<file path="config.mk">
export PLATFORM = ihp-sg13g2
export DESIGN_NAME = vram_fetch_arb
export DESIGN_NICKNAME = d
export VERILOG_FILES = /design/src/rtl/vram_fetch_arb.sv
export SDC_FILE = /design/constraint.sdc
export NUM_CORES = 1
export LEC_CHECK = 0
export BUFFER_PORTS_ARGS = -buffer_cell sg13g2_buf_2
export CAP_MARGIN = 20
export CORE_ASPECT_RATIO = 0.75
export CORE_MARGIN = 22
export CORE_UTILIZATION = 48
export CTS_CLUSTER_DIAMETER = 100
export DETAILED_ROUTE_END_ITERATION = 12
export GPL_ROUTABILITY_DRIVEN = 0
export GPL_TIMING_DRIVEN = 0
export PLACE_DENSITY = 0.85
export SLEW_MARGIN = 20
export SYNTH_ARGS = -nofsm -noshare
export SYNTH_HDL_FRONTEND = slang
export SYNTH_SLANG_ARGS = --single-unit
</file>
<file path="constraint.sdc">
create_clock -name clk -period 3.1 [get_ports clk]
set_input_delay 0.31 -clock clk [delete_from_list [all_inputs] [get_ports clk]]
set_output_delay 0.31 -clock clk [all_outputs]
set_load 0.01 [all_outputs]
</file>
<file path="src/rtl/vram_fetch_arb.sv">
// rtl/vram_fetch_arb.sv - round-robin burst arbiter for three display fetchers on one vram read port
module vram_fetch_arb (
   input  logic        clk,
   input  logic        rst,
   input  logic [2:0]  req_strobe,
   input  logic [44:0] req_addr,
   input  logic [5:0]  req_len,
   output logic [2:0]  req_valid,
   output logic [2:0]  req_done,
   output logic [31:0] rddata,
   output logic [14:0] vram_addr,
   output logic        vram_strobe,
   input  logic        vram_ack,
   input  logic [31:0] vram_rddata
);

   typedef enum logic {
      IDLE  = 1'b0,
      BURST = 1'b1
   } state_t;

   state_t      state;
   state_t      state_nxt;
   logic [1:0]  grant;
   logic [1:0]  grant_nxt;
   logic [1:0]  last_grant;
   logic [1:0]  last_grant_nxt;
   logic [14:0] cur_addr;
   logic [14:0] cur_addr_nxt;
   logic [1:0]  remaining;
   logic [1:0]  remaining_nxt;

   logic [1:0]  order0;
   logic [1:0]  order1;
   logic [1:0]  order2;
   logic        pick_valid;
   logic [1:0]  pick;
   logic [14:0] pick_addr;
   logic [1:0]  pick_len;
   logic [2:0]  grant_oh;
   logic [14:0] cur_addr_inc;

   assign grant_oh     = 3'(3'b001 << grant);
   assign cur_addr_inc = cur_addr + 15'd1;

   // scan order starts just after the most recent winner so nobody starves
   always_comb begin
      order0 = 2'd0;
      order1 = 2'd1;
      order2 = 2'd2;
      case (last_grant)
         2'd0: begin
            order0 = 2'd1;
            order1 = 2'd2;
            order2 = 2'd0;
         end
         2'd1: begin
            order0 = 2'd2;
            order1 = 2'd0;
            order2 = 2'd1;
         end
         default: begin
            order0 = 2'd0;
            order1 = 2'd1;
            order2 = 2'd2;
         end
      endcase
   end

   // first requester with its strobe set, in round-robin order
   always_comb begin
      pick_valid = 1'b0;
      pick       = 2'd0;
      if (req_strobe[order0]) begin
         pick_valid = 1'b1;
         pick       = order0;
      end else if (req_strobe[order1]) begin
         pick_valid = 1'b1;
         pick       = order1;
      end else if (req_strobe[order2]) begin
         pick_valid = 1'b1;
         pick       = order2;
      end
   end

   // address and length of the winning requester
   always_comb begin
      pick_addr = req_addr[14:0];
      pick_len  = req_len[1:0];
      case (pick)
         2'd1: begin
            pick_addr = req_addr[29:15];
            pick_len  = req_len[3:2];
         end
         2'd2: begin
            pick_addr = req_addr[44:30];
            pick_len  = req_len[5:4];
         end
         default: begin
            pick_addr = req_addr[14:0];
            pick_len  = req_len[1:0];
         end
      endcase
   end

   // state and burst registers; a reset abandons any burst in flight
   always_ff @(posedge clk or posedge rst) begin
      if (rst) begin
         state      <= IDLE;
         grant      <= 2'd0;
         last_grant <= 2'd2;
         cur_addr   <= 15'd0;
         remaining  <= 2'd0;
      end else begin
         state      <= state_nxt;
         grant      <= grant_nxt;
         last_grant <= last_grant_nxt;
         cur_addr   <= cur_addr_nxt;
         remaining  <= remaining_nxt;
      end
   end

   // next state and outputs; the ack-to-address path keeps one word per cycle
   always_comb begin
      state_nxt      = state;
      grant_nxt      = grant;
      last_grant_nxt = last_grant;
      cur_addr_nxt   = cur_addr;
      remaining_nxt  = remaining;
      vram_strobe    = 1'b0;
      vram_addr      = cur_addr;
      req_valid      = 3'b000;
      req_done       = 3'b000;
      rddata         = 32'd0;
      case (state)
         IDLE: begin
            if (pick_valid) begin
               grant_nxt      = pick;
               last_grant_nxt = pick;
               cur_addr_nxt   = pick_addr;
               remaining_nxt  = pick_len;
               state_nxt      = BURST;
            end
         end
         BURST: begin
            vram_strobe = 1'b1;
            if (vram_ack) begin
               vram_addr    = cur_addr_inc;
               req_valid    = grant_oh;
               rddata       = vram_rddata;
               cur_addr_nxt = cur_addr_inc;
               if (remaining == 2'd0) begin
                  req_done    = grant_oh;
                  vram_strobe = 1'b0;
                  state_nxt   = IDLE;
               end else begin
                  remaining_nxt = remaining - 2'd1;
               end
            end
         end
         default: begin
            state_nxt = IDLE;
         end
      endcase
   end

endmodule

</file>
## Word-level counts from Yosys, hierarchy flattened

Index checks and enable logic that the tools add are counted.

| storage, ports and cells | value |
|---|---|
| register bits after elaboration | 22 |
| output and inout port bits | 54 |

| operators by class | value |
|---|---|
| $lt $le $gt $ge | 3 |
| shifts and indexed selects | 1 |
| add/sub/neg operators | 2 |
| bitwise logic cells | 1 |
| mux-type cells | 37 |
| reduce and logical (&&, ||, !) cells | 4 |
| equality and inequality tests | 6 |

Operators by type and width:

| kind | number |
|---|---|
| $mux 32 | 2 |
| $pmux 15 s2 | 2 |
| $mux 15 | 3 |
| $pmux 2 s2 | 5 |
| $add 15x1->15 const B | 1 |
| $mux 3 | 5 |
| $mux 2 | 6 |
| $mux 1 | 10 |
| $lt 2x3->1 const B | 3 |
| $bmux 1 s2 | 3 |
| $ne 2x2->1 const B | 3 |
| $eq 2x1->1 const B | 2 |
| $logic_not 2->1 | 2 |
| $reduce_and 3->1 | 1 |
| $shl 1x2->3 const A | 1 |
| $eq 2x2->1 const B | 1 |
| $pmux 1 s2 | 1 |
| $reduce_and 2->1 | 1 |
| $sub 2x1->2 const B | 1 |
| $not 1->1 | 1 |

## Logic depth before layout (Yosys ltp)

Gate-level depths: netlist of run 1.

| logic depth | value |
|---|---|
| word-level depth | 11 |
| mapped depth | 8 |
| gate-level depth less buffers | 5 |

## Worst setup path after synthesis of run 1

OpenSTA, ideal clock, no wires.

| path | value |
|---|---|
| kind | input port to output port |
| from | input port vram_ack |
| to | output port vram_addr[14] |
| cell stages on the path | 7 |
| slack | 1.684 ns |
| required time | 2.790 ns |
| arrival | 1.106 ns |
| cells stage by stage | buf_8 nand3_1 buf_4 nor4_2 and2_1 nand3_1 xnor2_1 |

| on the way | value |
|---|---|
| longest elaborated chain between the ends | 2 |

RTL lines:

| what | line | RTL |
|---|---|---|
| from (decl) | 13 | `input logic vram_ack,` |
| $mux 15 | 147 | `if (vram_ack) begin` |
| $mux 15 | 135 | `case (state)` |
| to (decl) | 11 | `output logic [14:0] vram_addr,` |

No other way between the ends.

## Worst setup path after layout of run 1

Ends and elaborated chain as after synthesis.

==> out/qor.txt, run 1 <==
r2r setup slk = 1.55 ns
Syn Area/Cell = 13.5 um^2
# DRC = 0
routed vias = 2326
synthesized area = 0.00337 mm^2
vias per cell = 5.62
total routed wirelength = 12400 um
CP startpoint kind = primary input
clock skew after layout = 0.00614 ns
largest net degree at the start of global routing = 9
area grow syn2layout = 43.9%
Metal4 routed WL = 222 um
Syn Inst Count = 249
fmax = 561 MHz
die span in x = 141 um
initial antenna violation count = 0
first-pass GRT wire length = 18200 um
pins over their fanout limit = 0
Area contributors post-synth = dfrbpq_1 31%, and2_1 12%, a221oi_1 6.0%, xnor2_1 6.0%, a21oi_1 5.6%
Synth top area share = 30.5%
post-CTS setup buffer count = 0
Setup Viol. Count Final = 0
pins over their slew limit = 0
P_leak = 158 nW
dpl cell area = 0.00476 mm^2
Main synth FF type = dfrbpq_1
Diodes inserted = 0
DRT Metal2 WL = 6880 um
CP Data Arrival Time = 1.47 ns
Final nets = 502
die height = 117 um
total CTS buffers = 5
DR iter-0 viols = 133
final std cell area, no fill = 0.00485 mm^2
gr ovfl total = 0
CTS Hold Bufs = 0
Cell variety after synth = 31
Max FO, Critical Path = 8
CTS Buffer Depth = 2
# clock sinks = 21
post-synthesis sequential area ratio = 30.5%
PwrDens = 317 mW/mm^2
Clock Tree Root = buf_4
Routed Metal3 length = 5270 um
Layout fillers = 376
status = finished clean
peak supply drop = 3.30 mV
most frequent cells in the layout = 147 x buf_2, 46 x and2_1, 25 x buf_1
Syn. warnings = 1
overall routing resource usage = 9.95%
fraction of final layout cells with drive strength greater than 1 = 38.6%
H-Tree Depth = 2
post-route ant nets = 0
IO buf count = 139
number of global-route vias before repair = 2453
Final Cycle Share = 57.5%
Final Hold Viols = 0
Setup CP Type = in -> out
Rel. slew slack = 78.5%
Worst Max-Slew Pin Slew = 0.540 ns
worst hold path type = in -> reg
Data required, critical path = 2.79 ns
Synth Register Bits = 21
Initial Utilization = 48.7%
CTS clk-pin slew, worst paths = 0.05 ns
Die ar. = 0.0164 mm^2
most common cell after layout, fill and taps aside = buf_2
Synthesized Nets = 338
Critical Path Sink Type = output port
DP Wirelength = 10500 um
first drt pass iteration count = 4
average wire per standard cell = 29.9 um
Ports = 143
unrepaired setup endpoints after global routing = no
max_cap viols = 0
final setup TNS = 0 ns
fin crit period = 1.78 ns
post-CTS sizing = 0
tapcells inserted = 0
core area = 0.00693 mm^2
num rows = 19
TritonCTS clock tree = done
cell accounting for the most synthesized area = dfrbpq_1
Clock Latency Late Sink = 0.20 ns
flip-flops by register name (all words and copies together), names as in the netlist:
register / cells
remaining: 2
grant: 2
cur_addr: 15
state: 1
last_grant: 1
per-stage QoR:
stage	worst slack (ns)	hold WS (ns)	instances	power (mW)	utilization (%)
3_5_place_dp	1.34	0.328	406	1.40	68.8
6_report	1.32	0.319	414	1.54	70.0
4_1_cts	1.34	0.314	414	1.53	70.0
3_3_place_gp	1.54	0.318	388	1.34	66.9
2_1_floorplan	1.68	0.302	249	1.06	-
5_1_grt	1.26	0.325	414	1.62	70.0
power by group:
part | internal (mW) | switching [mW] | total [mW]
Clock | 0.0625 | 0.0678 | 0.130
Sequential | 0.545 | 0.102 | 0.647
Combinational | 0.352 | 0.408 | 0.760
Total | 0.959 | 0.577 | 1.54
worst paths after layout:
kind / startpoint / to / depth (start not counted)
max: vram_ack / vram_addr[14] / 9
min: req_len[1] / remaining[1] / 3
max reg2reg: grant[0] / cur_addr[12] / 8
min reg2reg: grant[1] / grant[1] / 2
max in group asynchronous: rst / cur_addr[14] / 4
min in group asynchronous: rst / cur_addr[8] / 3
critical path, cell delays in order:
cell     delay [ns]
buf_8          0.05
buf_1          0.16
nand3_1        0.13
buf_4          0.12
nor4_2         0.21
and2_1         0.18
nand3_1        0.11
xnor2_1        0.11
buf_2          0.09
synthesized netlist by cell type (3+ instances only):
cell,number
and2_1,46
a21oi_1,21
dfrbpq_1,21
nand2_1,15
a221oi_1,14
o21ai_1,14
xnor2_1,14
nor2_1,12
a22oi_1,11
nand3_1,11
buf_2,8
buf_1,7
inv_1,6
nand2b_1,6
nor3_1,6
a21o_1,5
mux2_1,5
xor2_1,5
and3_1,3
or2_1,3
or4_1,3
per-layer routing:
metal / track usage, % / vias up / share of wire [%]
Metal3: 15.4 / 47 / 43
Metal2: 25.7 / 1056 / 56
Metal5: 0 / - / 0.11
Metal1: - / 1220 / -
Metal4: 0 / 3 / 1.8
area by class of cell:
cell class	count	area [um^2]	share of cell area, %
multi-input combinational	204	2140	44.0
timing repair buffer	157	1390	28.7
clock inverter	3	16.3	0.336
inverter	6	32.7	0.673
clock buffer	5	72.6	1.50
buffer	18	176	3.63
sequential	21	1030	21.2
cells by family (layout without fill, tap and decap cells):
group | after synthesis | count (layout) | synth area share, %
compound gates | 66 | 66 | 21.3
xor+xnor | 19 | 19 | 8.18
buf+inv | 24 | 189 | 6.19
flops | 21 | 21 | 30.5
mux | 5 | 5 | 2.69
simple gates | 114 | 114 | 31.1
Power figures use the tool's default switching activity.
==> run 2: changes to the inputs <==
- ABC_AREA: default -> 1
- CORE_UTILIZATION: 48 -> 45
- PLACE_DENSITY: 0.85 -> 0.79
- clock period: 3.1 -> 1.7 ns (I/O delays scaled with it)
==> out/qor.txt, run 2 <==
status = finished, violations left
failing checks = negative setup slack
max FFs per register = 15
core area = 0.00724 mm^2
fin crit period = 1.82 ns
most frequent cell after synthesis = nand2_1
r2r setup slk = 0.03 ns
Initial Utilization = 47.5%
tapcells inserted = 0
IO buf count = 142
Critical Path Sink Type = output port
Data required, critical path = 1.53 ns
Syn Area/Cell = 11.3 um^2
Critical path buffers and inverters = 4
Main synth FF type = dfrbpq_1
Rel. slew slack = 89.1%
Routed Metal3 length = 5800 um
gr ovfl total = 0
Syn. warnings = 1
total CTS buffers = 5
hold path start = vram_ack
CP startpoint = cur_addr[1]
routed vias = 2838
unrepaired setup endpoints after global routing = yes
Max FO, Critical Path = 3
number of global-route vias before repair = 2756
CP Data Arrival Time = 1.65 ns
Synth top area share = 29.9%
Hold Crit Depth = 3
hold worst-path end = state
dpl cell area = 0.00488 mm^2
cell accounting for the most synthesized area = dfrbpq_1
Ports = 143
final worst slack = -0.122 ns
final std cell area, no fill = 0.00533 mm^2
Syn Inst Count = 305
initial antenna violation count = 0
max_cap viols = 0
post-synthesis sequential area ratio = 29.9%
CP startpoint kind = flip-flop
area grow syn2layout = 54.9%
clock skew after layout = 0.00466 ns
Finished Core Util = 73.6%
Setup Viol. Count Final = 4
synthesized area = 0.00344 mm^2
top flop regs = cur_addr x15, grant x2, remaining x2
H-Tree Depth = 2
fmax = 549 MHz
post-route ant nets = 0
CTS clk-pin slew, worst paths = 0.05 ns
PwrDens = 687 mW/mm^2
DR iter-0 viols = 158
# DRC = 0
Cell variety after synth = 24
Reg-to-Reg Start = cur_addr[1]
DP Wirelength = 11000 um
Final nets = 592
Synth Register Bits = 21
average wire per standard cell = 27.2 um
Setup CP Type = reg -> out
largest net degree at the start of global routing = 9
TritonCTS clock tree = done
total routed wirelength = 13700 um
Worst Reg-to-Reg Cells = 15
fraction of final layout cells with drive strength greater than 1 = 38.9%
Metal4 routed WL = 687 um
overall routing resource usage = 10.5%
DRT Metal2 WL = 7230 um
max incr delay on CP = 0.21 ns
# clock sinks = 21
Final Cycle Share = 107%
slowest CP cell = dfrbpq_2
Diodes inserted = 0
Area contributors post-synth = dfrbpq_1 30%, nand2_1 13%, nor2b_1 11%, a21oi_1 6.9%, nand3_1 6.9%
most common cell after layout, fill and taps aside = buf_2
die height = 120 um
peak supply drop = 9.22 mV
synth cell count leaders = 64 x nand2_1, 40 x nor2b_1, 29 x inv_1
final setup TNS = -0.369 ns
die span in x = 145 um
Clock Tree Root = buf_4
Clock Latency Late Sink = 0.20 ns
Reg2Reg Capture Point = cur_addr[14]
register with the most flip-flops = cur_addr
pins over their fanout limit = 0
first drt pass iteration count = 4
Final Hold Viols = 0
Synthesized Nets = 394
worst hold path type = in -> reg
CP cell instances = inv_4 -> nor3_2 -> nand4_1 -> buf_2 -> nor3_2 -> nand4_1 -> buf_2 -> nor3_2 -> nand2_2 -> nand2_2 -> nand3_1 -> o21ai_1 -> buf_2
vias per cell = 5.63
num rows = 19
kind of cell adding the most delay to the critical path = simple AND/OR/NAND/NOR gates
first-pass GRT wire length = 20000 um
most frequent cells in the layout = 151 x buf_2, 60 x nand2_1, 43 x buf_1
Worst Max-Slew Pin Slew = 0.272 ns
CTS Hold Bufs = 0
pins over their slew limit = 0
Die ar. = 0.0174 mm^2
CTS Buffer Depth = 2
P_leak = 154 nW
-- run 2: worst max-delay path by stage --
stage	to	slack, ns	depth (start not counted)
floorplan	vram_addr[14]	0.24	10
global placement	vram_addr[14]	-0.11	12
detailed placement	cur_addr[7]	-0.36	15
CTS	vram_addr[14]	-0.11	12
global route	vram_addr[13]	-0.23	13
finish	vram_addr[14]	-0.12	13
-- run 2: worst reg2reg max path, delay by kind of cell, from the launching register on --
kind | cells | stage delay, ns
DFF | 1 | 0.21
AOI/OAI and AO/OA | 1 | 0.06
and+or+nand+nor | 8 | 0.78
buffers and inverters | 6 | 0.49
-- run 2: cells by family (layout without fill, tap and decap cells) --
logic type                count (synthesis)  count (layout)  synth area share [%]
AOI/OAI and AO/OA                        64              64                  17.9
buffers and inverters                    45             244                  8.59
xor gates and xnor gates                  1               1                 0.422
and+or+nand+nor                         174             174                  43.2
DFF                                      21              21                  29.9
-- run 2: repair_timing --
item                                    in CTS  in global routing
setup buffers                               32                  9
endpoints found under the setup margin      24                 54
resized for setup                           23                 22
pin swaps                                    8                  8
-- run 2: metal layers --
metal / global-route usage [%] / part of all wire [%]
Metal2: 27.3 / 53
Metal5: 0 / 0.015
Metal4: 0 / 5.0
Metal3: 16.3 / 42
-- run 2: layout make-up --
cell class	count	area [um^2]
multi-input cells	239	2160
fillers	375	1910
plain buffers	14	136
repair buffers	191	1720
inverters	31	183
clock inverters	3	16.3
clock buffers	5	72.6
flip-flops and latches	21	1030
-- run 2: stage by stage --
| step | power (mW) | worst slack [ns] | cells | hold slack [ns] |
|---|---|---|---|---|
| floorplan | 2.30 | 0.243 | 305 | 0.281 |
| finish | 3.66 | -0.122 | 504 | 0.248 |
| detailed placement | 3.13 | -0.363 | 467 | 0.299 |
| CTS | 3.53 | -0.109 | 506 | 0.241 |
| global placement | 2.98 | -0.110 | 447 | 0.292 |
| global route | 3.92 | -0.228 | 504 | 0.249 |
-- run 2: where the power goes --
group	internal [mW]	total, mW	switching, mW
registers	1.03	1.14	0.115
clock network	0.114	0.244	0.130
logic	0.950	2.28	1.33
total	2.09	3.66	1.57
